`src/rtl/multicycle_control.sv`:
```
// Multicycle control unit: sequences FETCH/DECODE/EXEC/WB/MEM per instruction and drives the datapath control word.
// Latency: ALU instruction 4 cycles, memory instruction 3+N cycles (N = MEM cycles spent waiting on mem_ready).
// Backpressure: mem_ready stalls the unit in MEM; with MEM_TIMEOUT_EN defined a 16-cycle stall aborts to HALT with mem_err.
//
// Ports:
//   clk, rst_n (synchronous, active-low)  - clock and reset
//   start                                 - level, leaves IDLE into FETCH
//   op_code[2:0]                          - instruction at address pc, captured at the end of FETCH
//   mem_ready                             - RAM access complete, only looked at in MEM
//   pc[7:0], imem_rd                      - instruction-memory address and fetch strobe
//   wEnable_BR, SEL_dmx, OP_alu[3:0],
//   W_ram, R_ram                          - datapath control word
//   busy, halted, illegal, mem_err        - status (illegal and mem_err are sticky until reset)
//
// Optional feature: define MEM_TIMEOUT_EN to enable the MEM stall timeout.

module multicycle_control (
    input  logic       clk,
    input  logic       rst_n,
    input  logic       start,
    input  logic [2:0] op_code,
    input  logic       mem_ready,
    output logic [7:0] pc,
    output logic       imem_rd,
    output logic       wEnable_BR,
    output logic       SEL_dmx,
    output logic [3:0] OP_alu,
    output logic       W_ram,
    output logic       R_ram,
    output logic       busy,
    output logic       halted,
    output logic       illegal,
    output logic       mem_err
);

    localparam logic [2:0] IDLE   = 3'd0;
    localparam logic [2:0] FETCH  = 3'd1;
    localparam logic [2:0] DECODE = 3'd2;
    localparam logic [2:0] EXEC   = 3'd3;
    localparam logic [2:0] WB     = 3'd4;
    localparam logic [2:0] MEM    = 3'd5;
    localparam logic [2:0] HALT   = 3'd6;

    // Opcodes
    localparam logic [2:0] OPC_ADD  = 3'b000;
    localparam logic [2:0] OPC_SUB  = 3'b001;
    localparam logic [2:0] OPC_SLT  = 3'b010;
    localparam logic [2:0] OPC_ST   = 3'b011;
    localparam logic [2:0] OPC_LD   = 3'b100;
    localparam logic [2:0] OPC_HALT = 3'b111;

    // ALU function codes
    localparam logic [3:0] ALU_ADD  = 4'b0010;
    localparam logic [3:0] ALU_SUB  = 4'b0110;
    localparam logic [3:0] ALU_SLT  = 4'b0111;
    localparam logic [3:0] ALU_NOP  = 4'b1111;

    logic [2:0] state;
    logic [2:0] state_nxt;
    logic [2:0] ir;
    logic       pc_inc;
    logic       set_illegal;
    logic [3:0] alu_sel;

`ifdef MEM_TIMEOUT_EN
    // Counts MEM cycles with mem_ready low; the 16th such cycle aborts.
    logic [3:0] wait_cnt;
    logic       timeout;

    assign timeout = (state == MEM) && !mem_ready && (wait_cnt == 4'hF);
`endif

    // ALU function for the instruction in ir; only meaningful for the ALU opcodes.
    always_comb begin
        alu_sel = ALU_NOP;
        case (ir)
            OPC_ADD: alu_sel = ALU_ADD;
            OPC_SUB: alu_sel = ALU_SUB;
            OPC_SLT: alu_sel = ALU_SLT;
            default: alu_sel = ALU_NOP;
        endcase
    end

    // Next-state logic
    always_comb begin
        state_nxt   = state;
        pc_inc      = 1'b0;
        set_illegal = 1'b0;
        case (state)
            IDLE: begin
                if (start) begin
                    state_nxt = FETCH;
                end
            end
            FETCH: begin
                state_nxt = DECODE;
            end
            DECODE: begin
                case (ir)
                    OPC_ADD, OPC_SUB, OPC_SLT: state_nxt = EXEC;
                    OPC_ST, OPC_LD:            state_nxt = MEM;
                    OPC_HALT:                  state_nxt = HALT;
                    default: begin
                        state_nxt   = HALT;
                        set_illegal = 1'b1;
                    end
                endcase
            end
            EXEC: begin
                state_nxt = WB;
            end
            WB: begin
                state_nxt = FETCH;
                pc_inc    = 1'b1;
            end
            MEM: begin
                // mem_ready in the 16th waiting cycle takes precedence over the timeout.
                if (mem_ready) begin
                    state_nxt = FETCH;
                    pc_inc    = 1'b1;
                end
`ifdef MEM_TIMEOUT_EN
                else if (timeout) begin
                    state_nxt = HALT;
                end
`endif
            end
            HALT: begin
                state_nxt = HALT;
            end
            default: begin
                state_nxt = IDLE;
            end
        endcase
    end

    // State, program counter, instruction register, sticky illegal flag
    always_ff @(posedge clk) begin
        if (!rst_n) begin
            state   <= IDLE;
            pc      <= 8'd0;
            ir      <= 3'b000;
            illegal <= 1'b0;
        end else begin
            state <= state_nxt;
            if (state == FETCH) begin
                ir <= op_code;
            end
            // Plain 8-bit add: wraps 255 -> 0 silently.
            if (pc_inc) begin
                pc <= pc + 8'd1;
            end
            if (set_illegal) begin
                illegal <= 1'b1;
            end
        end
    end

`ifdef MEM_TIMEOUT_EN
    always_ff @(posedge clk) begin
        if (!rst_n) begin
            wait_cnt <= 4'd0;
            mem_err  <= 1'b0;
        end else begin
            // Cleared on the way into MEM so every access gets a fresh budget.
            if (state == DECODE) begin
                wait_cnt <= 4'd0;
            end else if ((state == MEM) && !mem_ready) begin
                wait_cnt <= wait_cnt + 4'd1;
            end
            if (timeout) begin
                mem_err <= 1'b1;
            end
        end
    end
`else
    assign mem_err = 1'b0;
`endif

    // Control word: decoded from the registered state and ir only (Moore),
    // so a reset edge returns the idle word on the very next cycle.
    always_comb begin
        imem_rd    = 1'b0;
        wEnable_BR = 1'b0;
        SEL_dmx    = 1'b1;
        OP_alu     = ALU_NOP;
        W_ram      = 1'b0;
        R_ram      = 1'b0;
        case (state)
            FETCH: begin
                imem_rd = 1'b1;
            end
            EXEC: begin
                SEL_dmx = 1'b0;
                OP_alu  = alu_sel;
            end
            WB: begin
                // Mux select and ALU function held from EXEC while the register file writes.
                wEnable_BR = 1'b1;
                SEL_dmx    = 1'b0;
                OP_alu     = alu_sel;
            end
            MEM: begin
                SEL_dmx = 1'b1;
                if (ir == OPC_ST) begin
                    OP_alu = ALU_ADD;
                    W_ram  = 1'b1;
                end else begin
                    OP_alu = ALU_NOP;
                    R_ram  = 1'b1;
                end
            end
            default: begin
                imem_rd = 1'b0;
            end
        endcase
    end

    assign busy   = (state != IDLE) && (state != HALT);
    assign halted = (state == HALT);

endmodule

```
`config.mk`:
```
export PLATFORM = asap7
export DESIGN_NAME = multicycle_control
export DESIGN_NICKNAME = d
export VERILOG_FILES = /design/src/rtl/multicycle_control.sv
export SDC_FILE = /design/constraint.sdc
export NUM_CORES = 1
export LEC_CHECK = 0
export ABC_AREA = 1
export BUFFER_PORTS_ARGS = -buffer_cell BUFx4_ASAP7_75t_R
export CAP_MARGIN = 10
export CORE_ASPECT_RATIO = 0.8
export CORE_UTILIZATION = 35
export CORNER = BC
export DETAILED_ROUTE_END_ITERATION = 10
export SLEW_MARGIN = 15
export SYNTH_ARGS = -nofsm -noshare
export SYNTH_HDL_FRONTEND = slang
export SYNTH_SLANG_ARGS = --single-unit
```
`constraint.sdc`:
```
# times in ps, capacitances in fF
create_clock -name clk -period 210 [get_ports clk]
set_input_delay 42 -clock clk [delete_from_list [all_inputs] [get_ports clk]]
set_output_delay 42 -clock clk [all_outputs]
set_load 1 [all_outputs]
```
# == Word level (Yosys, flattened, before mapping) ==
# Index checks and enable logic that the tools add are counted.
# totals
regBits,15
inputBits,7
# op_classes
add_sub_neg,1
n_eq_ne,14
muxes,18
n_reduce_logical,9
# op_table
cell,count
one-hot mux 3 bit (7 select lines),1
== test 3 bit (second input constant),5
== test 3 x 2 -> 1 bit (second input constant),4
one-hot mux 4 bit (3 select lines),1
two-way mux 1 bit,10
adder 8 x 1 -> 8 bit (second input constant),1
one-hot mux 4 bit (2 select lines),1
== test 3 x 1 -> 1 bit (second input constant),2
zero test 3 bit,2
two-way mux 3 bit,2
one-hot mux 3 bit (2 select lines),1
OR reduction 6 bit,1
two-way mux 4 bit,1
!= test 2 bit (second input constant),2
OR reduction 2 bit,2
!= test 3 bit (second input constant),1
nonzero test 3 bit,1
OR reduction 3 bit,1
one-hot mux 1 bit (2 select lines),1
AND reduction 2 bit,1
logical AND 1 bit,1

# == Depth between registers and ports, before layout ==
# Gate-level depths: netlist of run 1.
# depth
ltp_word,4
depth_mapped,8
depth_no_buf,6

# == Worst setup path after synthesis of run 1 ==
# OpenSTA, ideal clock, no wires.
# synth_timing
kind,reg2out
start,register state[0]
end,output OP_alu[0]
t_arrival_ps,131.3
path_slack_ps,36.7
path_stages_with_launch,6
n_path_buf,1
path_cell_list,DFFHQNx1 INVx2 AND3x1 AND3x1 BUFx3 OAI21x1
# synth_between
elab_chain_len,3
# synth_lines
item,line_no,text
"start, declared",58,logic [2:0] state;
"start signal, assigned",145,state <= state_nxt;
== test 3 bit / == test 3 x 2 -> 1 bit (equally long branches),189,case (state)
OR reduction 2 bit (no source line),-,
one-hot mux 4 bit (2 select lines) (*),189,
"end, declared",27,"output logic [3:0] OP_alu,"
# Mark *: on every way between the ends. The rest lies on a longest branch, timed or not.

# == Worst setup path in the final report of run 1 ==
# layout_timing
start,register state[1]
end,output OP_alu[0]
# Same word-level chain as after synthesis.

==> results of run 1 <==
tightest hold or removal path, cell delays in order:
cell and delay, ps:
BUFx4 16, OAI21x1 9, NOR2x1 8
timing repair:
item	in CTS	in global routing
setup buffers	4	3
endpoints found under the setup margin	4	6
gates resized for setup	11	3
pin swaps	4	3
final timing paths:
path,depth (start not counted),slack (ps),endpoint
hold / removal,3,29,state[0]
hold reg to reg,1,37,illegal
setup reg to reg,6,38,pc[6]
setup / recovery,5,-2,OP_alu[0]
through the flow:
stage	setup TNS [ps]	std cells
2_1_floorplan	0	127
3_3_place_gp	0	189
3_5_place_dp	0	189
4_1_cts	0	197
5_1_grt	-20.1	200
6_report	-1.74	200
flip-flops by register name (all words and copies together), names as in the netlist:
name,flops
state,3
pc,8
illegal,1
ir,3
routing by layer:
metal	vias up	global-route usage (%)	share of wire, %
M7	-	0	0
M6	0	0	0
M5	0	2.12	4.9
M4	19	2.20	6.4
M3	48	9.88	48
M2	537	10.9	40
M1	452	-	-
cell type report:
| type | count | area, um^2 | area share [%] |
|---|---|---|---|
| multi-input combinational | 78 | 8.33 | 43.7 |
| sequential | 15 | 4.39 | 23.0 |
| timing repair buffer | 37 | 3.63 | 19.1 |
| tap | 40 | 1.17 | 6.13 |
| inverter | 24 | 1.15 | 6.05 |
| clock buffer | 4 | 0.292 | 1.53 |
| tie | 2 | 0.0875 | 0.459 |
report_power, final:
group | leakage [uW] | switching (uW) | internal, uW
Clock | 0.000174 | 34.7 | 25.4
Combinational | 0.0105 | 76.4 | 78.1
Sequential | 0.00250 | 11.4 | 126
Yosys cell counts (all sizes together):
cell and n:
OAI21 6, AOI21 7, OA21 11, OR2 1, AND2 5, NAND3 1, TIEHI 1, AO21 5
AOI211 2, INV 24, BUF 8, DFFHQN 15, AND3 6, TIELO 1, NOR2 21, NAND2 12
OAI22 1
logic make-up after synthesis:
family	count (synthesis)	share of synthesized area (%)
other	2	0.619
buffers and inverters	32	13.4
AOI/OAI and AO/OA	32	25.3
DFF	15	30.9
and+or+nand+nor	46	29.8
==> out/metrics.cfg, run 1 <==
[sta]
hold_viol_final=0
finalCritPeriodShare_pct=101
hold_ws_ps=28.9
rsz0062_at_grt=true
setup_ws_ps=-1.68
finalSetupViolCount=2
period_minus_slack_ps=212
drv_slew=0
relSlewSlack_pct=85.9
fmax_mhz=4720
skew_ps=2.74
tightest_slew_ps=45.1

[global_routing]
grt_use_total_pct=5.10
grt_pass1_vias=1095
grt_pass1_wl_um=452
grt_overflow_total=0
grt_max_degree=11

[place]
routabilityCongestion=0.498
dp_slack_ps=25.3
port_buffers=25
dpl.hpwl_um=209
place_area_um2=17.5

[critical_path]
worstPathRequired_ps=168
cp_max_fo=4
cp-startpoint=state[1]
max_stage_delay_ps=45
end_kind=primary output
crit_slowest_cell=DFFHQNx1
startpoint_type=register
critPathKind=register to primary output
critPathBufInv=2
crit_chain=BUFx3 -> AND3x1 -> AND3x4 -> OAI21x1 -> BUFx4
cp_top_family=simple AND/OR/NAND/NOR gates
rr_startpoint=state[2]
arrival_ps=170

[route]
routed_wl_um=264
dr_wl_m3_um=127
post-route-drc-count=0
firstDrtPassIters=2
viasPerCell=5.28
ant_nets=0
wl_m2_um=105
drt_iter0_drc=4
wl_m4_um=17
wl_per_cell_um=1.32
num_vias=1056

[layout]
nets=168
final_util_pct=49.8
final_area_um2=19.0
final_common_cell=BUFx4
mostFrequentLayoutCells=BUFx4, INVx1, NOR2x1
antenna_cells=0
drive_gt1_share_pct=45.0
n_fill_cell=214
layout-area-overhead-vs-synth_pct=34.6

[hold_path]
hp-start=start
hp-class=primary input to register

[cts]
clockBufferDepth=2
h-tree-depth=1
path_clk_slew_ps=20
clock_latency_ps=32
ctsHoldBuffers=0
clock_sinks=15
root_buffer=BUFx2
cts_buffers=3
cts_tree=built

[pwr]
cellPowerDensity_nw_per_um2=18500
p_leak_uw=0.0132
p_total_uw=352
ir_drop_mv=3.81

[run]
cap_violations=0

[synth]
synthTopCellsByArea=DFFHQNx1, NOR2x1, OA21x2, NAND2x1, INVx1
syn_inst=127
avgSynthCellArea_um2=0.111
yosysSeqAreaShare_pct=30.9
synth_top_cell_by_area=DFFHQNx1
yosysWarnings=1
synth_top_cell_area_share_pct=30.9
syn-num-nets=134
synth-seq-cells=15
ys_types=24
syn_area_um2=14.1

[die]
start_util_pct=37.0
die_area_um2=70.0
num_rows=20
core_area_um2=38.2
ios=28
die_y_um=7.69
fp.dieW_um=9.11

[status]
status=complete, but fails checks
violations=setup timing

No activity file was read; power rests on OpenSTA's default activity.
==> run 2, diff against run 1 <==
--- a/config.mk
+++ b/config.mk
@@ -12,6 +12,8 @@
 export CORE_UTILIZATION = 35
 export CORNER = BC
 export DETAILED_ROUTE_END_ITERATION = 10
+export PLACE_DENSITY_LB_ADDON = 0.12
+export SETUP_SLACK_MARGIN = 15.0
 export SLEW_MARGIN = 15
 export SYNTH_ARGS = -nofsm -noshare
 export SYNTH_HDL_FRONTEND = slang
==> out/metrics.cfg, run 2 (same netlist as run 1, synthesis figures left out) <==
[hold_path]
hold_path_end=ir[1]
whs_path_depth=2
hp-start=op_code[1]
hp-class=primary input to register

[pwr]
p_seq_share_pct=38.3
p_int_uw=235
clkPwrFrac_pct=16.8
ir_drop_mv=4.03
comb_power_share_pct=44.9
p_switching_uw=124
power.share.switching_pct=34.6
cellPowerDensity_nw_per_um2=18200
p_leak_uw=0.0145

[sta]
hold_viol_final=0
skew_ps=2.58
period_minus_slack_ps=213
tightest_slew_ps=59.4
drv_slew=0
setup_ws_ps=-2.76
relSlewSlack_pct=81.4
fmax_mhz=4700
finalSetupViolCount=2
finalCritPeriodShare_pct=101
rsz0062_at_grt=true

[cts]
path_clk_slew_ps=20
clockBufferDepth=2
root_buffer=BUFx2
h-tree-depth=1
cts_buffers=3
clock_sinks=15
cts_tree=built
ctsHoldBuffers=0
clock_latency_ps=32

[die]
die_area_um2=70.0
ios=28
start_util_pct=37.0
fp.dieW_um=9.11
die_y_um=7.69
num_rows=20
core_area_um2=38.2

[critical_path]
rr_startpoint=state[2]
cp_max_fo=4
r2r-end=pc[6]
crit_chain=INVx2 -> AND3x4 -> NOR2x2 -> INVx3 -> NAND2x2 -> OAI21x1 -> BUFx4f
critPathBufInv=3
critPathKind=register to primary output
rr_worst_depth=8
rrSetupSlack_ps=22
cp_top_family=flip-flops
arrival_ps=171
startpoint_type=register
end_kind=primary output
worstPathRequired_ps=168
max_stage_delay_ps=49
crit_slowest_cell=DFFHQNx1

[layout]
layout-area-overhead-vs-synth_pct=39.6
mostFrequentLayoutCells=INVx1, NOR2x1, BUFx4
antenna_cells=0
n_fill_cell=227
largest_reg_flops=8
drive_gt1_share_pct=46.1
nets=173
top_regs=pc x8, ir x3, state x3
final_util_pct=51.7
top_register=pc
final_common_cell=INVx1
final_area_um2=19.7

[global_routing]
use_m3_pct=11.0
grtUsagem2_pct=10.5
grt_pass1_vias=1091
grt_max_degree=11
grt_use_total_pct=5.27
grtUsagem4_pct=3.06
grt_pass1_wl_um=462
grt_overflow_total=0
grt_busiest_layer=M3

[place]
routabilityCongestion=0.482
port_buffers=25
dpl.hpwl_um=207
place_area_um2=17.6

[route]
ant_nets=0
firstDrtPassIters=3
wl_per_cell_um=1.30
post-route-drc-count=0
drt_iter0_drc=19
num_vias=1080
routed_wl_um=266
viasPerCell=5.27

[status]
status=complete, but fails checks
violations=setup timing

[run]
cap_violations=0

[run 2: what timing repair did]
action | CTS | global route
resized for setup | 21 | 1
setup buffers | 9 | 2
pin swaps | 7 | 3
cloned | 0 | 0
setup endpoints to repair | 9 | 10
hold endpoints to repair | 0 | 0
[run 2: layout make-up]
| cell class | instances | area (um^2) | share of cell area, % |
|---|---|---|---|
| sequential | 15 | 4.39 | 22.2 |
| tie | 2 | 0.0875 | 0.443 |
| clock buffer | 4 | 0.292 | 1.48 |
| multi-input combinational | 78 | 8.33 | 42.2 |
| inverter | 24 | 1.14 | 5.76 |
| tap | 40 | 1.17 | 5.91 |
| timing repair buffer | 42 | 4.34 | 22.0 |
[run 2: per-stage QoR]
step	setup TNS (ps)	setup slack (ps)	instances	hold slack [ps]	total power [uW]
global route	-21.6	-8.94	205	26.5	374
global placement	0	26.0	190	36.4	276
floorplan	0	36.7	127	35.4	242
finish	-3.44	-2.76	205	28.6	360
CTS	-2.90	-2.83	203	27.9	357
detailed placement	0	23.8	190	36.9	276
[run 2: metal layers]
layer | part of all wire, % | wire length [um]
M6 | 0 | 0
M5 | 3.8 | 10
M7 | 0 | 0
M2 | 39 | 103
M4 | 8.3 | 22
M3 | 48 | 129
[run 2: power by group through the flow]
| stage | Combinational (uW) | Clock, uW | Sequential (uW) |
|---|---|---|---|
| floorplan | 100 | 0 | 142 |
| global placement | 134 | 0 | 142 |
| detailed placement | 135 | 0 | 142 |
| CTS | 158 | 61.7 | 138 |
| global route | 170 | 64.8 | 139 |
| finish | 162 | 60.3 | 138 |
[run 2: how the worst max path moves through the flow]
stage | slack [ps] | cells past startpoint | start | end
final | -3 | 7 | state[0] | OP_alu[3]
after global routing | -9 | 7 | state[1] | OP_alu[3]
after CTS | -3 | 7 | state[1] | OP_alu[3]
after detailed placement | 24 | 7 | state[2] | OP_alu[3]
after global placement | 26 | 7 | state[2] | OP_alu[3]
after floorplan | 37 | 5 | state[0] | OP_alu[0]
==> run 3, diff against run 2 <==
==> constraint.sdc (replaced) <==
# times in ps, capacitances in fF
create_clock -name clk -period 235 [get_ports clk]
set_input_delay 47 -clock clk [delete_from_list [all_inputs] [get_ports clk]]
set_output_delay 47 -clock clk [all_outputs]
set_load 1 [all_outputs]
==> out/metrics.cfg, run 3 (same netlist as run 1, synthesis figures left out) <==
[route]
wl_m4_um=21
ant_nets=0
routed.top_layer=M5
drt_iter0_drc=11
wl_per_cell_um=1.25
wl_m2_um=102
routed_wl_um=247
viasPerCell=5.25
firstDrtPassIters=3
dr_wl_m3_um=115
num_vias=1039
post-route-drc-count=0

[global_routing]
grt_pass1_vias=1023
grt_max_degree=11
grt_pass1_wl_um=420
grt_use_total_pct=4.79
grt_overflow_total=0

[layout]
n_fill_cell=224
drive_gt1_share_pct=44.3
regArea_um2=4.40
top_regs=pc x8, ir x3, state x3
nets=166
mostFrequentLayoutCells=BUFx4, INVx1, NOR2x1
multi_input_area_um2=8.37
antenna_cells=0
final_common_cell=BUFx4
layout-area-overhead-vs-synth_pct=33.9
top_register=pc
final_util_pct=49.6
largest_reg_flops=8

[sta]
fmax_mhz=4630
hold_viol_final=0
finalSetupViolCount=0
rsz0062_at_grt=true
skew_ps=2.12
finalCritPeriodShare_pct=92.0
tightest_slew_ps=64.8
tns_ps=0
relSlewSlack_pct=79.8
period_minus_slack_ps=216
drv_slew=0

[critical_path]
rrSetupSlack_ps=49
end_kind=primary output
startpoint_type=register
arrival_ps=169
critPathKind=register to primary output
cp_max_fo=4
worstPathRequired_ps=188

[cts]
clock_latency_ps=31
cts_buffers=3
clockBufferDepth=2
ctsHoldBuffers=0
cts_tree=built
path_clk_slew_ps=20
clock_sinks=15
h-tree-depth=1
root_buffer=BUFx2

[place]
port_buffers=25
routabilityCongestion=0.467
dpl.hpwl_um=201

[pwr]
clkPwrFrac_pct=17.2
cellPowerDensity_nw_per_um2=16300
comb_power_share_pct=42.8
p_leak_uw=0.0132
ir_drop_mv=3.61
p_seq_share_pct=40.0
p_switching_uw=107
p_int_uw=202
power.share.switching_pct=34.6

[die]
num_rows=20
die_area_um2=70.0
ios=28
die_y_um=7.69
start_util_pct=37.0
fp.dieW_um=9.11
core_area_um2=38.2

[status]
status=finished, final reports clean

[hold_path]
hp-class=primary input to register

[run]
cap_violations=0

-- run 3: cell count changes in the layout (fill, tap and decap cells not counted), sizes merged --
cell,change
BUF,-7
-- run 3: metal layers --
layer | GRT usage (%) | vias up
M1 | - | 448
M2 | 10.5 | 533
M3 | 9.00 | 41
M4 | 3.06 | 17
M5 | 0.999 | 0
M6 | 0 | 0
M7 | 0 | -
-- run 3: final timing paths --
check | startpoint | to | cells past startpoint
setup reg to reg | state[2] | pc[6] | 7
setup / recovery | state[2] | OP_alu[3] | 7
hold reg to reg | illegal | illegal | 1
hold / removal | op_code[1] | ir[1] | 2
-- run 3: power groups by stage --
stage / Clock (uW) / Combinational (uW) / Sequential [uW]
2_1_floorplan: 0 / 89.4 / 127
3_3_place_gp: 0 / 112 / 128
3_5_place_dp: 0 / 113 / 129
4_1_cts: 55.0 / 127 / 123
5_1_grt: 58.1 / 138 / 124
6_report: 53.2 / 132 / 124
-- run 3: repair_timing --
action / in CTS / in global routing
gates resized for setup: 9 / 7
setup buffers: 4 / 3
pin swaps: 0 / 6
endpoints found under the setup margin: 4 / 4
-- run 3: layout make-up --
cell class	count	share of cell area, %
tie	2	0.462
timing repair buffer	35	18.2
inverter	24	6.16
tap	40	6.16
clock buffer	4	1.54
sequential	15	23.2
multi-input combinational	78	44.2
-- run 3: critical path, cell delays in order, from the launching register on --
cell      delay, ps
DFFHQNx2         51
INVx4             8
AND3x4           22
NOR2x2           10
INVx3            10
NAND2x2          10
OAI21x1           9
BUFx4f           13
-- run 3: stage by stage --
step	setup WS, ps	cells	hold WS [ps]	area, um^2	total power (uW)
6_report	18.8	198	33.9	18.9	309
5_1_grt	11.4	198	31.6	18.9	320
4_1_cts	12.8	195	32.8	18.4	304
3_5_place_dp	34.5	187	36.6	17.4	242
3_3_place_gp	36.4	187	36.4	17.4	241
2_1_floorplan	56.7	127	35.4	14.1	216
